File: src/rtl/tdc_pkg.sv
// tdc_pkg: shared state encoding, hit record type and fine-code encoder for
// the multi-hit TDC. Build option: TDC_BUBBLE_FIX_EN selects the popcount
// encoder; without it the encoder counts leading ones from tap 0.
package tdc_pkg;

  // Configuration that the hit record is sized from. The top-level parameters
  // default to these values and must agree with them.
  localparam int TDC_NUM_CH    = 4;
  localparam int TDC_COARSE_W  = 16;
  localparam int TDC_FINE_TAPS = 32;
  localparam int TDC_FINE_W    = $clog2(TDC_FINE_TAPS) + 1;
  localparam int TDC_CH_W      = (TDC_NUM_CH > 1) ? $clog2(TDC_NUM_CH) : 1;

  typedef enum logic [1:0] {IDLE, ARMED, RUN, DONE} state_t;

  typedef struct packed {
    logic [TDC_CH_W-1:0]     ch;
    logic [TDC_COARSE_W-1:0] coarse;
    logic [TDC_FINE_W-1:0]   fine;
  } hit_t;

  // Thermometer snapshot -> fine code in the range 0..FINE_TAPS.
  function automatic logic [TDC_FINE_W-1:0] enc(input logic [TDC_FINE_TAPS-1:0] therm);
    logic [TDC_FINE_W-1:0] code;
`ifndef TDC_BUBBLE_FIX_EN
    logic run;
`endif
    code = '0;
`ifdef TDC_BUBBLE_FIX_EN
    for (int i = 0; i < TDC_FINE_TAPS; i++) begin
      code = code + TDC_FINE_W'(therm[i]);
    end
`else
    run = 1'b1;
    for (int i = 0; i < TDC_FINE_TAPS; i++) begin
      run  = run & therm[i];
      code = code + TDC_FINE_W'(run);
    end
`endif
    return code;
  endfunction

endpackage

File: src/rtl/tdc_result_fifo.sv
// tdc_result_fifo: synchronous FIFO of hit records. Head is presented while
// non-empty and reads as zero when empty; a push at full succeeds only if a
// pop happens in the same cycle.
module tdc_result_fifo
  import tdc_pkg::*;
#(
  parameter  int FIFO_DEPTH = 8,
  localparam int AW         = $clog2(FIFO_DEPTH),
  localparam int CNT_W      = AW + 1
) (
  input  logic             clk,
  input  logic             rst,
  input  logic             push,
  input  hit_t             push_data,
  input  logic             pop,
  output hit_t             head,
  output logic             full,
  output logic             empty,
  output logic [CNT_W-1:0] count
);

  hit_t             mem_reg [FIFO_DEPTH];
  logic [AW-1:0]    wr_ptr_reg;
  logic [AW-1:0]    rd_ptr_reg;
  logic [CNT_W-1:0] count_reg;
  logic             push_ok;
  logic             pop_ok;

  assign empty   = (count_reg == '0);
  assign full    = (count_reg == CNT_W'(FIFO_DEPTH));
  assign pop_ok  = pop && !empty;
  assign push_ok = push && (!full || pop_ok);

  // Entry storage; written only on an accepted push.
  always_ff @(posedge clk) begin
    if (push_ok) mem_reg[wr_ptr_reg] <= push_data;
  end

  // Pointers and exact occupancy.
  always_ff @(posedge clk) begin
    if (rst) begin
      wr_ptr_reg <= '0;
      rd_ptr_reg <= '0;
      count_reg  <= '0;
    end else begin
      if (push_ok) wr_ptr_reg <= wr_ptr_reg + AW'(1);
      if (pop_ok)  rd_ptr_reg <= rd_ptr_reg + AW'(1);
      case ({push_ok, pop_ok})
        2'b10:   count_reg <= count_reg + CNT_W'(1);
        2'b01:   count_reg <= count_reg - CNT_W'(1);
        default: count_reg <= count_reg;
      endcase
    end
  end

  assign head  = empty ? '0 : mem_reg[rd_ptr_reg];
  assign count = count_reg;

endmodule

File: src/rtl/tdc_sync.sv
// tdc_sync: multi-stage flop synchronizer for asynchronous pins.
module tdc_sync #(
  parameter int STAGES = 2,
  parameter int WIDTH  = 1
) (
  input  logic             clk,
  input  logic             rst,
  input  logic [WIDTH-1:0] d,
  output logic [WIDTH-1:0] q
);

  logic [WIDTH-1:0] stage_reg [STAGES];

  // Shift the pin values through the synchronizer chain.
  always_ff @(posedge clk) begin
    if (rst) begin
      for (int i = 0; i < STAGES; i++) stage_reg[i] <= '0;
    end else begin
      stage_reg[0] <= d;
      for (int i = 1; i < STAGES; i++) stage_reg[i] <= stage_reg[i-1];
    end
  end

  assign q = stage_reg[STAGES-1];

endmodule

File: src/rtl/tdc_multihit.sv
// tdc_multihit: one start pin opens a window; each stop channel records one
// hit {channel, coarse, fine} per window into a result FIFO.
// Build option: TDC_BUBBLE_FIX_EN (fine encoder variant, see tdc_pkg).
module tdc_multihit
  import tdc_pkg::*;
#(
  parameter  int NUM_CH      = TDC_NUM_CH,
  parameter  int COARSE_W    = TDC_COARSE_W,
  parameter  int FINE_TAPS   = TDC_FINE_TAPS,
  parameter  int FINE_W      = $clog2(FINE_TAPS) + 1,
  parameter  int FIFO_DEPTH  = 8,
  parameter  int SYNC_STAGES = 2,
  localparam int CH_W        = (NUM_CH > 1) ? $clog2(NUM_CH) : 1,
  localparam int CNT_W       = $clog2(FIFO_DEPTH) + 1
) (
  input  logic                        clk,
  input  logic                        rst,
  input  logic                        arm,
  input  logic                        continuous,
  input  logic [COARSE_W-1:0]         timeout,
  input  logic                        clr_flags,
  input  logic                        start_in,
  input  logic [NUM_CH-1:0]           stop_in,
  input  logic [NUM_CH*FINE_TAPS-1:0] fine_therm,
  output logic                        busy,
  output logic [NUM_CH-1:0]           hit_mask,
  output logic                        rd_valid,
  input  logic                        rd_ready,
  output logic [CH_W-1:0]             rd_ch,
  output logic [COARSE_W-1:0]         rd_coarse,
  output logic [FINE_W-1:0]           rd_fine,
  output logic [CNT_W-1:0]            fifo_count,
  output logic                        overflow,
  output logic                        timed_out
);

  state_t              state_reg, state_next;
  logic [COARSE_W-1:0] coarse_reg;
  logic [NUM_CH-1:0]   hit_mask_reg;
  logic [NUM_CH-1:0]   pend_valid_reg;
  hit_t                pend_data_reg [NUM_CH];
  logic                overflow_reg, timed_out_reg;

  logic [NUM_CH:0]     pin_sync, pin_prev_reg, pin_edge;
  logic                start_edge;
  logic [NUM_CH-1:0]   stop_edge, capture, grant;
  logic [FINE_W-1:0]   fine_code [NUM_CH];
  logic                all_hit, timeout_exit;
  logic                push, pop, drop, fifo_full, fifo_empty;
  hit_t                push_data, head;

  tdc_sync #(
    .STAGES (SYNC_STAGES),
    .WIDTH  (NUM_CH + 1)
  ) u_sync (
    .clk (clk),
    .rst (rst),
    .d   ({stop_in, start_in}),
    .q   (pin_sync)
  );

  // Previous synchronized level for rising-edge detection.
  always_ff @(posedge clk) begin
    if (rst) pin_prev_reg <= '0;
    else     pin_prev_reg <= pin_sync;
  end

  assign pin_edge   = pin_sync & ~pin_prev_reg;
  assign start_edge = pin_edge[0];
  assign stop_edge  = pin_edge[NUM_CH:1];

  generate
    for (genvar gi = 0; gi < NUM_CH; gi++) begin : g_ch
      assign fine_code[gi] = enc(fine_therm[gi*FINE_TAPS +: FINE_TAPS]);
      assign capture[gi]   = (state_reg == RUN) && stop_edge[gi] && !hit_mask_reg[gi];
    end
  endgenerate

  assign all_hit = &(hit_mask_reg | capture);

  // Fixed-priority drain: lowest occupied pending slot goes to the FIFO.
  always_comb begin
    grant     = '0;
    push_data = '0;
    for (int i = NUM_CH - 1; i >= 0; i--) begin
      if (pend_valid_reg[i]) begin
        grant     = '0;
        grant[i]  = 1'b1;
        push_data = pend_data_reg[i];
      end
    end
  end

  assign push = |pend_valid_reg;
  assign pop  = rd_valid && rd_ready;
  assign drop = push && fifo_full && !pop;

  tdc_result_fifo #(
    .FIFO_DEPTH (FIFO_DEPTH)
  ) u_fifo (
    .clk       (clk),
    .rst       (rst),
    .push      (push),
    .push_data (push_data),
    .pop       (pop),
    .head      (head),
    .full      (fifo_full),
    .empty     (fifo_empty),
    .count     (fifo_count)
  );

  // State register.
  always_ff @(posedge clk) begin
    if (rst) state_reg <= IDLE;
    else     state_reg <= state_next;
  end

  // Next-state logic; an all-hit exit takes precedence over a timeout.
  always_comb begin
    state_next   = state_reg;
    timeout_exit = 1'b0;
    case (state_reg)
      IDLE:  if (arm) state_next = ARMED;
      ARMED: if (start_edge) state_next = RUN;
      RUN: begin
        if (all_hit) begin
          state_next = DONE;
        end else if (coarse_reg == timeout) begin
          state_next   = DONE;
          timeout_exit = 1'b1;
        end
      end
      DONE:  if (pend_valid_reg == '0) state_next = continuous ? ARMED : IDLE;
      default: state_next = IDLE;
    endcase
  end

  // Coarse counter, hit mask, pending slots and sticky flags.
  always_ff @(posedge clk) begin
    if (rst) begin
      coarse_reg     <= '0;
      hit_mask_reg   <= '0;
      pend_valid_reg <= '0;
      for (int i = 0; i < NUM_CH; i++) pend_data_reg[i] <= '0;
      overflow_reg   <= 1'b0;
      timed_out_reg  <= 1'b0;
    end else begin
      // The start detect cycle counts as 0, so the following cycle reads 1.
      if (state_reg == ARMED && start_edge) begin
        coarse_reg   <= COARSE_W'(1);
        hit_mask_reg <= '0;
      end else if (state_reg == RUN) begin
        if (coarse_reg != '1) coarse_reg <= coarse_reg + COARSE_W'(1);
        hit_mask_reg <= hit_mask_reg | capture;
      end
      for (int i = 0; i < NUM_CH; i++) begin
        if (capture[i]) begin
          pend_valid_reg[i] <= 1'b1;
          pend_data_reg[i]  <= '{ch: CH_W'(i), coarse: coarse_reg, fine: fine_code[i]};
        end else if (grant[i]) begin
          pend_valid_reg[i] <= 1'b0;
        end
      end
      if (drop)              overflow_reg <= 1'b1;
      else if (clr_flags)    overflow_reg <= 1'b0;
      if (timeout_exit)      timed_out_reg <= 1'b1;
      else if (clr_flags)    timed_out_reg <= 1'b0;
    end
  end

  assign busy      = (state_reg != IDLE);
  assign hit_mask  = hit_mask_reg;
  assign rd_valid  = !fifo_empty;
  assign rd_ch     = head.ch;
  assign rd_coarse = head.coarse;
  assign rd_fine   = head.fine;
  assign overflow  = overflow_reg;
  assign timed_out = timed_out_reg;

endmodule

File: config.mk
export PLATFORM = ihp-sg13g2
export DESIGN_NAME = tdc_multihit
export DESIGN_NICKNAME = d
export VERILOG_FILES = /design/src/rtl/tdc_pkg.sv /design/src/rtl/tdc_result_fifo.sv /design/src/rtl/tdc_sync.sv /design/src/rtl/tdc_multihit.sv
export SDC_FILE = /design/constraint.sdc
export NUM_CORES = 1
export LEC_CHECK = 0
export BUFFER_PORTS_ARGS = -buffer_cell sg13g2_buf_1
export CELL_PAD_IN_SITES_DETAIL_PLACEMENT = 0
export CELL_PAD_IN_SITES_GLOBAL_PLACEMENT = 2
export CORE_ASPECT_RATIO = 1.75
export CORE_MARGIN = 35
export CORE_UTILIZATION = 40
export CTS_CLUSTER_SIZE = 6
export DETAILED_ROUTE_END_ITERATION = 6
export PLACE_DENSITY_LB_ADDON = 0.2
export SYNTH_ARGS = -nofsm -noshare
export SYNTH_HDL_FRONTEND = slang
export SYNTH_SLANG_ARGS = --single-unit
File: constraint.sdc
create_clock -name clk -period 3.6 [get_ports clk]
set_clock_uncertainty 0.2 [all_clocks]
set_input_delay 0.72 -clock clk [delete_from_list [all_inputs] [get_ports clk]]
set_output_delay 0.72 -clock clk [all_outputs]
set_load 0.02 [all_outputs]
==> results of run 1 <==
[routing by layer]
layer | up-vias | wire length [um]
Metal2 | 7559 | 47200
Metal4 | 0 | 1340
Metal3 | 224 | 30100
Metal5 | - | 0
Metal1 | 8737 | -
[power by group through the flow]
stage               combinational, mW  clock, mW  sequential, mW
floorplan                       0.315          0            5.32
global placement                0.418          0            5.33
detailed placement              0.425          0            5.34
CTS                             0.427       4.67            5.30
global route                    0.486       4.81            5.31
finish                          0.431       4.62            5.30
[cell usage in the layout (no fill, tap or decap), types with 43 or more instances in the layout]
cell and n:
mux4_1 48, a21oi_1 261, nand2_1 356, nand4_1 48, nand2b_1 44, buf_16 81
tiehi 339, nor2_1 210, buf_1 355, xor2_1 43, nand3_1 67, o21ai_1 147
dfrbpq_1 339, and2_1 60
[critical path: cells and delay by family]
family / cells / cell delay [ps]
compound gates: 3 / 280
simple gates: 9 / 1780
buf+inv: 2 / 260
[layout make-up]
type                    count  area [um^2]
inverters                  34          185
flip-flops and latches    339        16600
tie cells                 339         2460
repair buffers            365         2690
clock buffers              82         3700
multi-input cells        1603        16300
fillers                  5136        44100
[worst max-delay path by stage]
stage	end	cells past startpoint	slack (ps)
detailed placement	pend_data_reg[0][4]	14	280
global route	pend_data_reg[0][4]	14	380
finish	pend_data_reg[0][4]	14	560
global placement	pend_data_reg[3][3]	14	330
CTS	pend_data_reg[0][4]	14	610
floorplan	pend_data_reg[3][3]	15	630
[logic make-up after synthesis]
family          count (synthesis)  synth area share (%)
compound gates                500                  14.0
flops                         339                  47.5
buf+inv                       286                  5.95
mux                            64                  6.06
other cells                     1                0.0207
xor+xnor                       71                  2.95
simple gates                  968                  23.6
[through the flow]
step | instance area (um^2) | power (mW) | utilization [%] | hold slack [ps] | instances
2_1_floorplan | 37400 | 5.64 | - | 46.4 | 2567
3_3_place_gp | 38200 | 5.75 | 44.4 | 50.9 | 2680
3_5_place_dp | 38200 | 5.76 | 44.4 | 51.2 | 2680
4_1_cts | 41900 | 10.4 | 48.7 | 51.3 | 2762
5_1_grt | 41900 | 10.6 | 48.7 | 55.4 | 2762
6_report | 41900 | 10.4 | 48.7 | 53.5 | 2762
==> flow_summary.ini, run 1 <==
[synth]
synth_area_leaders = dfrbpq_1 (47%), nand2_1 (7.4%), a21oi_1 (6.8%)
ys.flop_type = dfrbpq_1
synthesis.area_mm2 = 0.0350
syn_inst = 2229
synthDistinctLibCells = 34
synth.most_common_cell = nand2_1
synth.top_cell.area_share_pct = 47.5
synth-seq-cells = 339
syn_area_per_cell_um2 = 15.7
yosysWarnings = 1
synthTopCellsByCount = nand2_1 (356), dfrbpq_1 (339), a21oi_1 (261), buf_1 (235), nor2_1 (210)
ys_seq_area_share_pct = 47.5
yosysTopAreaCell = dfrbpq_1

[setup_path]
startpoint = fine_therm[5]
reg2reg_slack_ps = 1270
crit_path_cell_trace = buf_1, nand4_1, nor3_1, and3_1, buf_1, nand2_1, nor3_1, or2_1, a221oi_1, nor4_1, nor3_1, nor3_1, o21ai_1, a21o_1
path_class = in -> reg
r2r_cells = 10
slowest_stage = nor3_1
path_common_cell = nor3_1
start_kind = input port
cp_max_fo = 8
worstPathRequired_ps = 3590
r2r-end = u_fifo.mem_reg[3][7]
r2r-start = pend_valid_reg[0]
slowest_delay_ps = 340
crit_path_end_kind = register
arrival_ps = 3040

[cts]
cts.sinks = 339
cts_resized = 0
htreeDepth = 4
cts-root-buf = buf_16
cts_made_buffers = 74
clk_latency_ps = 310
clk_pin_slew_ps = 20
postCtsSetupBuffers = 0
cts_tree = done
cts_buffer_depth = 3
postCtsHoldBufs = 0

[global_route]
globalRoutemetal3Util_pct = 10.6
grt_pass1_vias = 16900
top_usage_layer = Metal2
use_metal4_pct = 0
grt_overflow = 0
grt_usage_pct = 7.56
grt_pass1_wl_mm = 120
antenna_found_initial = 0
grt_max_degree = 17
grt_use_metal2_pct = 20.6

[routing]
via_per_inst = 5.98
first_iter_violations = 728
drc = 0
num_vias = 16500
first_pass_iters = 4
post_drt_wl_per_cell_um = 28.5
ant_nets = 0
wirelength_mm = 78.7

[hold_path]
worstHoldStart = u_sync.stage_reg[0][1]
holdPathStages = 1
hold_end = u_sync.stage_reg[0][6]
worstHoldPathType = reg -> reg

[placed_design]
gp_congestion = 0.548
hpwlAfterDp_mm = 64.7
pre_cts_ws_ps = 278
port_buffers = 190

[pwr]
internal_power_mw = 8.73
seqPwrFrac_pct = 51.2
p_clk_share_pct = 44.7
leakagePower_nw = 2940
p_switching_mw = 1.62
ir_worst_vdd_mv = 7.49
p_comb_share_pct = 4.2
power_density_mw_per_mm2 = 247
sw_frac_of_total_pct = 15.6

[final_layout]
drive_gt1_share_pct = 3.58
largest_reg_flops = 192
area_growth_pct = 19.8
nNetsFinal = 2911
antennaDiodeCount = 0

[timing]
drv_slew = 0
hold_viol = 0
fin_crit_ps = 3040
slew_headroom_pct = 65.8
drv_fanout = 1
final-setup-viol-count = 0
finalCritPeriodShare_pct = 84.6
tightestPinTransition_ps = 859
fin_ws_ps = 556
fmax_ghz = 0.328
rsz0062_at_grt = false
fin_tns_setup_ps = 0

[floorplanning]
start_util_pct = 40.6
taps = 0
die_x_um = 294
dieArea_mm2 = 0.135
ios = 191
chipHeight_um = 461
core_mm2 = 0.0861
num_rows = 102

[outcome]
outcome = finished with violations
failed_checks = max-fanout violations

[job]
max_cap_violations = 0
Power figures use the tool's default switching activity.
==> run 2: changes to the inputs <==
--- a/config.mk
+++ b/config.mk
@@ -5,12 +5,13 @@
 export SDC_FILE = /design/constraint.sdc
 export NUM_CORES = 1
 export LEC_CHECK = 0
+export ABC_AREA = 1
 export BUFFER_PORTS_ARGS = -buffer_cell sg13g2_buf_1
 export CELL_PAD_IN_SITES_DETAIL_PLACEMENT = 0
 export CELL_PAD_IN_SITES_GLOBAL_PLACEMENT = 2
 export CORE_ASPECT_RATIO = 1.75
 export CORE_MARGIN = 35
-export CORE_UTILIZATION = 40
+export CORE_UTILIZATION = 35
 export CTS_CLUSTER_SIZE = 6
 export DETAILED_ROUTE_END_ITERATION = 6
 export PLACE_DENSITY_LB_ADDON = 0.2
==> constraint.sdc (replaced) <==
create_clock -name clk -period 2.72 [get_ports clk]
set_clock_uncertainty 0.2 [all_clocks]
set_input_delay 0.544 -clock clk [delete_from_list [all_inputs] [get_ports clk]]
set_output_delay 0.544 -clock clk [all_outputs]
set_load 0.02 [all_outputs]
==> flow_summary.ini, run 2 <==
[synth]
synth.top_cell.area_share_pct = 48.5
syn_inst = 2396
syn_area_per_cell_um2 = 14.3
ys_seq_area_share_pct = 48.5
yosysTopAreaCell = dfrbpq_1
synthDistinctLibCells = 35
synth_area_leaders = dfrbpq_1 (49%), nand2_1 (11%), o21ai_1 (8.3%)
synthesis.area_mm2 = 0.0342
synth-seq-cells = 339
synthTopCellsByCount = nand2_1 (507), dfrbpq_1 (339), inv_1 (331), o21ai_1 (314), buf_1 (156)
ys.flop_type = dfrbpq_1
synth.most_common_cell = nand2_1
yosysWarnings = 1

[final_layout]
finalInstanceArea_mm2 = 0.0469
area_growth_pct = 37.2
antennaDiodeCount = 0
drive_gt1_share_pct = 9.07
largest_reg_flops = 192
layout_commonest_cell = buf_1
nFillCells = 5821
multi_input_area_mm2 = 0.0148
mostFrequentLayoutCells = buf_1 (921), nand2_1 (459), tiehi (339), dfrbpq_1 (338), inv_1 (318)
ff_latch_area_mm2 = 0.0166
nNetsFinal = 3775

[cts]
htreeDepth = 4
cts_made_buffers = 74
postCtsHoldBufs = 0
clk_pin_slew_ps = 20
cts-root-buf = buf_16
cts_tree = done
cts.sinks = 339
clk_latency_ps = 320
cts_buffer_depth = 3

[global_route]
grt_overflow = 0
grt_pass1_wl_mm = 130
grt_max_degree = 17
antenna_found_initial = 0
grt_pass1_vias = 18900
grt_usage_pct = 7.50

[routing]
num_vias = 19100
wirelength_mm = 87.9
drc = 0
post_drt_wl_per_cell_um = 24.2
via_per_inst = 5.26
metal4RoutedLength_mm = 3.73
wl_metal3_mm = 34.0
first_iter_violations = 1048
ant_nets = 0
first_pass_iters = 4
wl_metal2_mm = 50.1

[setup_path]
path_class = in -> reg
slowest_delay_ps = 200
start_kind = input port
slowest_stage = xnor2_1
crit_path_end_kind = register
cp_max_fo = 3
r2r-start = coarse_reg[1]
startpoint = fine_therm[98]
worstPathRequired_ps = 2710
arrival_ps = 4090

[timing]
fin_ws_ps = -1380
drv_slew = 0
hold_ws_ps = 53.6
drv_fanout = 1
fmax_ghz = 0.244
fin_crit_ps = 4100
tightestPinTransition_ps = 667
finalCritPeriodShare_pct = 151
rsz0062_at_grt = true
hold_viol = 0
final-setup-viol-count = 23
slew_headroom_pct = 73.4

[pwr]
power_density_mw_per_mm2 = 312
ir_worst_vdd_mv = 19.7
leakagePower_nw = 3320

[floorplanning]
ios = 191
dieArea_mm2 = 0.148
taps = 0
num_rows = 108
die_x_um = 306
core_mm2 = 0.0964
start_util_pct = 35.5
chipHeight_um = 484

[job]
max_cap_violations = 0

[placed_design]
gp_congestion = 0.558
placed_area_mm2 = 0.0400
hpwlAfterDp_mm = 66.1
port_buffers = 190

[hold_path]
worstHoldStart = u_sync.stage_reg[0][0]
worstHoldPathType = reg -> reg

[outcome]
failed_checks = max-fanout violations, negative setup slack
outcome = finished with violations
run 2: cell families (layout without fill, tap and decap cells):
logic type | after synthesis | count (layout) | synth area share [%]
multiplexers | 48 | 48 | 2.55
other | 1 | 339 | 0.0212
buffers and inverters | 504 | 1396 | 9.25
flip-flops | 339 | 339 | 48.5
AO/OA/AOI/OAI | 546 | 546 | 15.3
AND/OR/NAND/NOR | 892 | 892 | 21.5
XOR/XNOR | 66 | 66 | 2.80
run 2: cell type report:
class / count / share of cell area (%)
multi-input cells: 1552 / 31.5
inverters: 338 / 4.10
flip-flops and latches: 339 / 35.4
repair buffers: 976 / 15.9
tie cells: 339 / 5.24
clock buffers: 82 / 7.88
run 2: path summary, 6_finish.rpt:
| check | endpoint | slack, ps | cells after the start |
|---|---|---|---|
| max | pend_data_reg[3][4] | -1380 | 37 |
| min | u_sync.stage_reg[0][5] | 50 | 1 |
| max reg2reg | coarse_reg[0] | 300 | 14 |
| min reg2reg | u_sync.stage_reg[0][5] | 50 | 1 |
run 2: through the flow:
step / setup TNS, ps / total power [mW] / worst slack (ps) / utilization, % / cells
5_1_grt: -27900 / 15.1 / -1670 / 48.7 / 3626
3_3_place_gp: -24060 / 8.48 / -1360 / 41.5 / 3184
6_report: -23060 / 14.6 / -1380 / 48.7 / 3626
2_1_floorplan: -25890 / 7.82 / -1480 / - / 2734
4_1_cts: -16900 / 14.7 / -1070 / 47.8 / 3554
3_5_place_dp: -27970 / 8.49 / -1570 / 41.5 / 3184
run 2: metal layers:
| metal | vias to the layer above | track usage [%] | part of all wire [%] |
|---|---|---|---|
| Metal3 | 520 | 10.6 | 39 |
| Metal5 | - | 0 | 0.031 |
| Metal1 | 10100 | - | - |
| Metal4 | 14 | 0.109 | 4.2 |
| Metal2 | 8403 | 20.1 | 57 |
run 2: worst max-delay path: cells and delay by family:
kind                      cells  cell delay [ps]
AOI/OAI and AO/OA             1              140
xor gates and xnor gates      5              690
and+or+nand+nor              30             2690
buffers and inverters         1               50
run 2: what timing repair did:
action / 4_1_cts / 5_1_grt
resized for setup: 53 / 81
setup endpoints to repair: 23 / 42
pin swaps: 52 / 132
setup buffers: 290 / 121
run 2: where the power goes:
part	internal, mW	total (mW)	switching (mW)
Sequential	6.79	6.85	0.0618
Clock	4.34	6.14	1.80
Combinational	0.531	1.63	1.10
Total	11.7	14.6	2.96
==> run 3: changes to the inputs <==
--- a/config.mk
+++ b/config.mk
@@ -15,6 +15,7 @@
 export CTS_CLUSTER_SIZE = 6
 export DETAILED_ROUTE_END_ITERATION = 6
 export PLACE_DENSITY_LB_ADDON = 0.2
+export SKIP_LAST_GASP = 1
 export SYNTH_ARGS = -nofsm -noshare
 export SYNTH_HDL_FRONTEND = slang
 export SYNTH_SLANG_ARGS = --single-unit
==> flow_summary.ini, run 3 (same netlist as run 2, synthesis figures left out) <==
[outcome]
outcome = finished with violations
failed_checks = max-fanout violations, negative setup slack

[global_route]
grt_overflow = 0
grt_pass1_wl_mm = 131
grt_usage_pct = 7.51
grt_pass1_vias = 18900
grt_max_degree = 17
antenna_found_initial = 0

[floorplanning]
taps = 0
num_rows = 108
start_util_pct = 35.5
dieArea_mm2 = 0.148
die_x_um = 306
chipHeight_um = 484
core_mm2 = 0.0964
ios = 191

[routing]
metal4RoutedLength_mm = 4.32
via_per_inst = 5.27
ant_nets = 0
first_iter_violations = 1060
first_pass_iters = 5
post_drt_wl_per_cell_um = 24.4
wirelength_mm = 88.7
drc = 0
wl_metal2_mm = 50.4
num_vias = 19100
wl_metal3_mm = 33.9

[final_layout]
mostFrequentLayoutCells = buf_1 (923), nand2_1 (460), dfrbpq_1 (339), tiehi (339), inv_1 (316)
finish.utilization_pct = 48.7
finalInstanceArea_mm2 = 0.0469
layout_commonest_cell = buf_1
area_growth_pct = 37.2
nFillCells = 5825
antennaDiodeCount = 0
drive_gt1_share_pct = 9.10
nNetsFinal = 3777
instances_no_fill = 3628
largest_reg_flops = 192

[setup_path]
path_class = in -> reg
slowest_stage = nand3_1
slowest_delay_ps = 170
crit_path_end_kind = register
path_common_cell = buf_1
arrival_ps = 4170
worstPathRequired_ps = 2700
start_kind = input port
cp_max_fo = 2

[placed_design]
pre_cts_ws_ps = -1570
hpwlAfterDp_mm = 66.1
place_inst = 3184
port_buffers = 190
placed_area_mm2 = 0.0400
gp_congestion = 0.558

[pwr]
power_density_mw_per_mm2 = 311
leakagePower_nw = 3320
ir_worst_vdd_mv = 19.6

[job]
max_cap_violations = 0

[timing]
fin_ws_ps = -1470
rsz0062_at_grt = true
final-setup-viol-count = 23
fin_tns_setup_ps = -24010
fmax_ghz = 0.239
drv_fanout = 1
drv_slew = 0
hold_viol = 0
fin_crit_ps = 4190
tightestPinTransition_ps = 613
slew_headroom_pct = 75.6
finalCritPeriodShare_pct = 154

[cts]
cts-root-buf = buf_16
cts.sinks = 339
clk_latency_ps = 320
cts_tree = done
cts_made_buffers = 74
postCtsHoldBufs = 0
htreeDepth = 4
cts_buffer_depth = 3
clk_pin_slew_ps = 20

[hold_path]
worstHoldPathType = reg -> reg
==> run 3: cell types whose count changed in the layout (fill, tap and decap cells not counted), moves of 2 or more <==
cell,delta
inv_2,+2
buf_1,+2
inv_1,-2
buf_2,-2
buf_8,+2
==> run 3: report_power, final <==
part	total, mW	internal [mW]	switching (mW)
Clock	6.14	4.34	1.80
Combinational	1.63	0.530	1.10
Sequential	6.85	6.79	0.0631
==> run 3: metal layers <==
layer   global-route usage [%]  part of all wire [%]  up-vias
Metal1                       -                     -    10100
Metal2                    20.2                    57     8466
Metal3                    10.6                    38      519
Metal4                   0.140                   4.9       14
Metal5                       0                 0.055        -
==> run 3: stage by stage <==
step	hold WS [ps]	total power, mW
global route	58.7	15.1
finish	54.3	14.6
floorplan	46.4	7.82
CTS	55.0	14.7
global placement	48.1	8.48
detailed placement	49.4	8.49
==> run 3: area by class of cell <==
type | count | area [um^2] | area share, %
repair buffers | 978 | 7480 | 15.9
tie cells | 339 | 2460 | 5.24
inverters | 338 | 1930 | 4.10
clock buffers | 82 | 3700 | 7.88
multi-input cells | 1552 | 14800 | 31.5
flip-flops and latches | 339 | 16600 | 35.4
==> run 3: final timing paths <==
check	start	to	slack, ps	cells after the start
hold reg to reg	u_sync.stage_reg[0][0]	u_sync.stage_reg[0][5]	50	1
setup / recovery	fine_therm[65]	pend_data_reg[2][2]	-1470	47
hold / removal	u_sync.stage_reg[0][0]	u_sync.stage_reg[0][5]	50	1
setup reg to reg	coarse_reg[1]	coarse_reg[0]	280	14
==> run 3: critical path, delay by kind of cell <==
kind | cells | cell delay (ps)
AND/OR/NAND/NOR | 6 | 630
buffers and inverters | 37 | 2630
AO/OA/AOI/OAI | 2 | 180
XOR/XNOR | 2 | 200
==> run 3: timing repair <==
item,CTS,global route
resized for setup,45,91
setup buffers,290,121
pin swaps,50,137
cloned,0,0
setup endpoints to repair,23,42
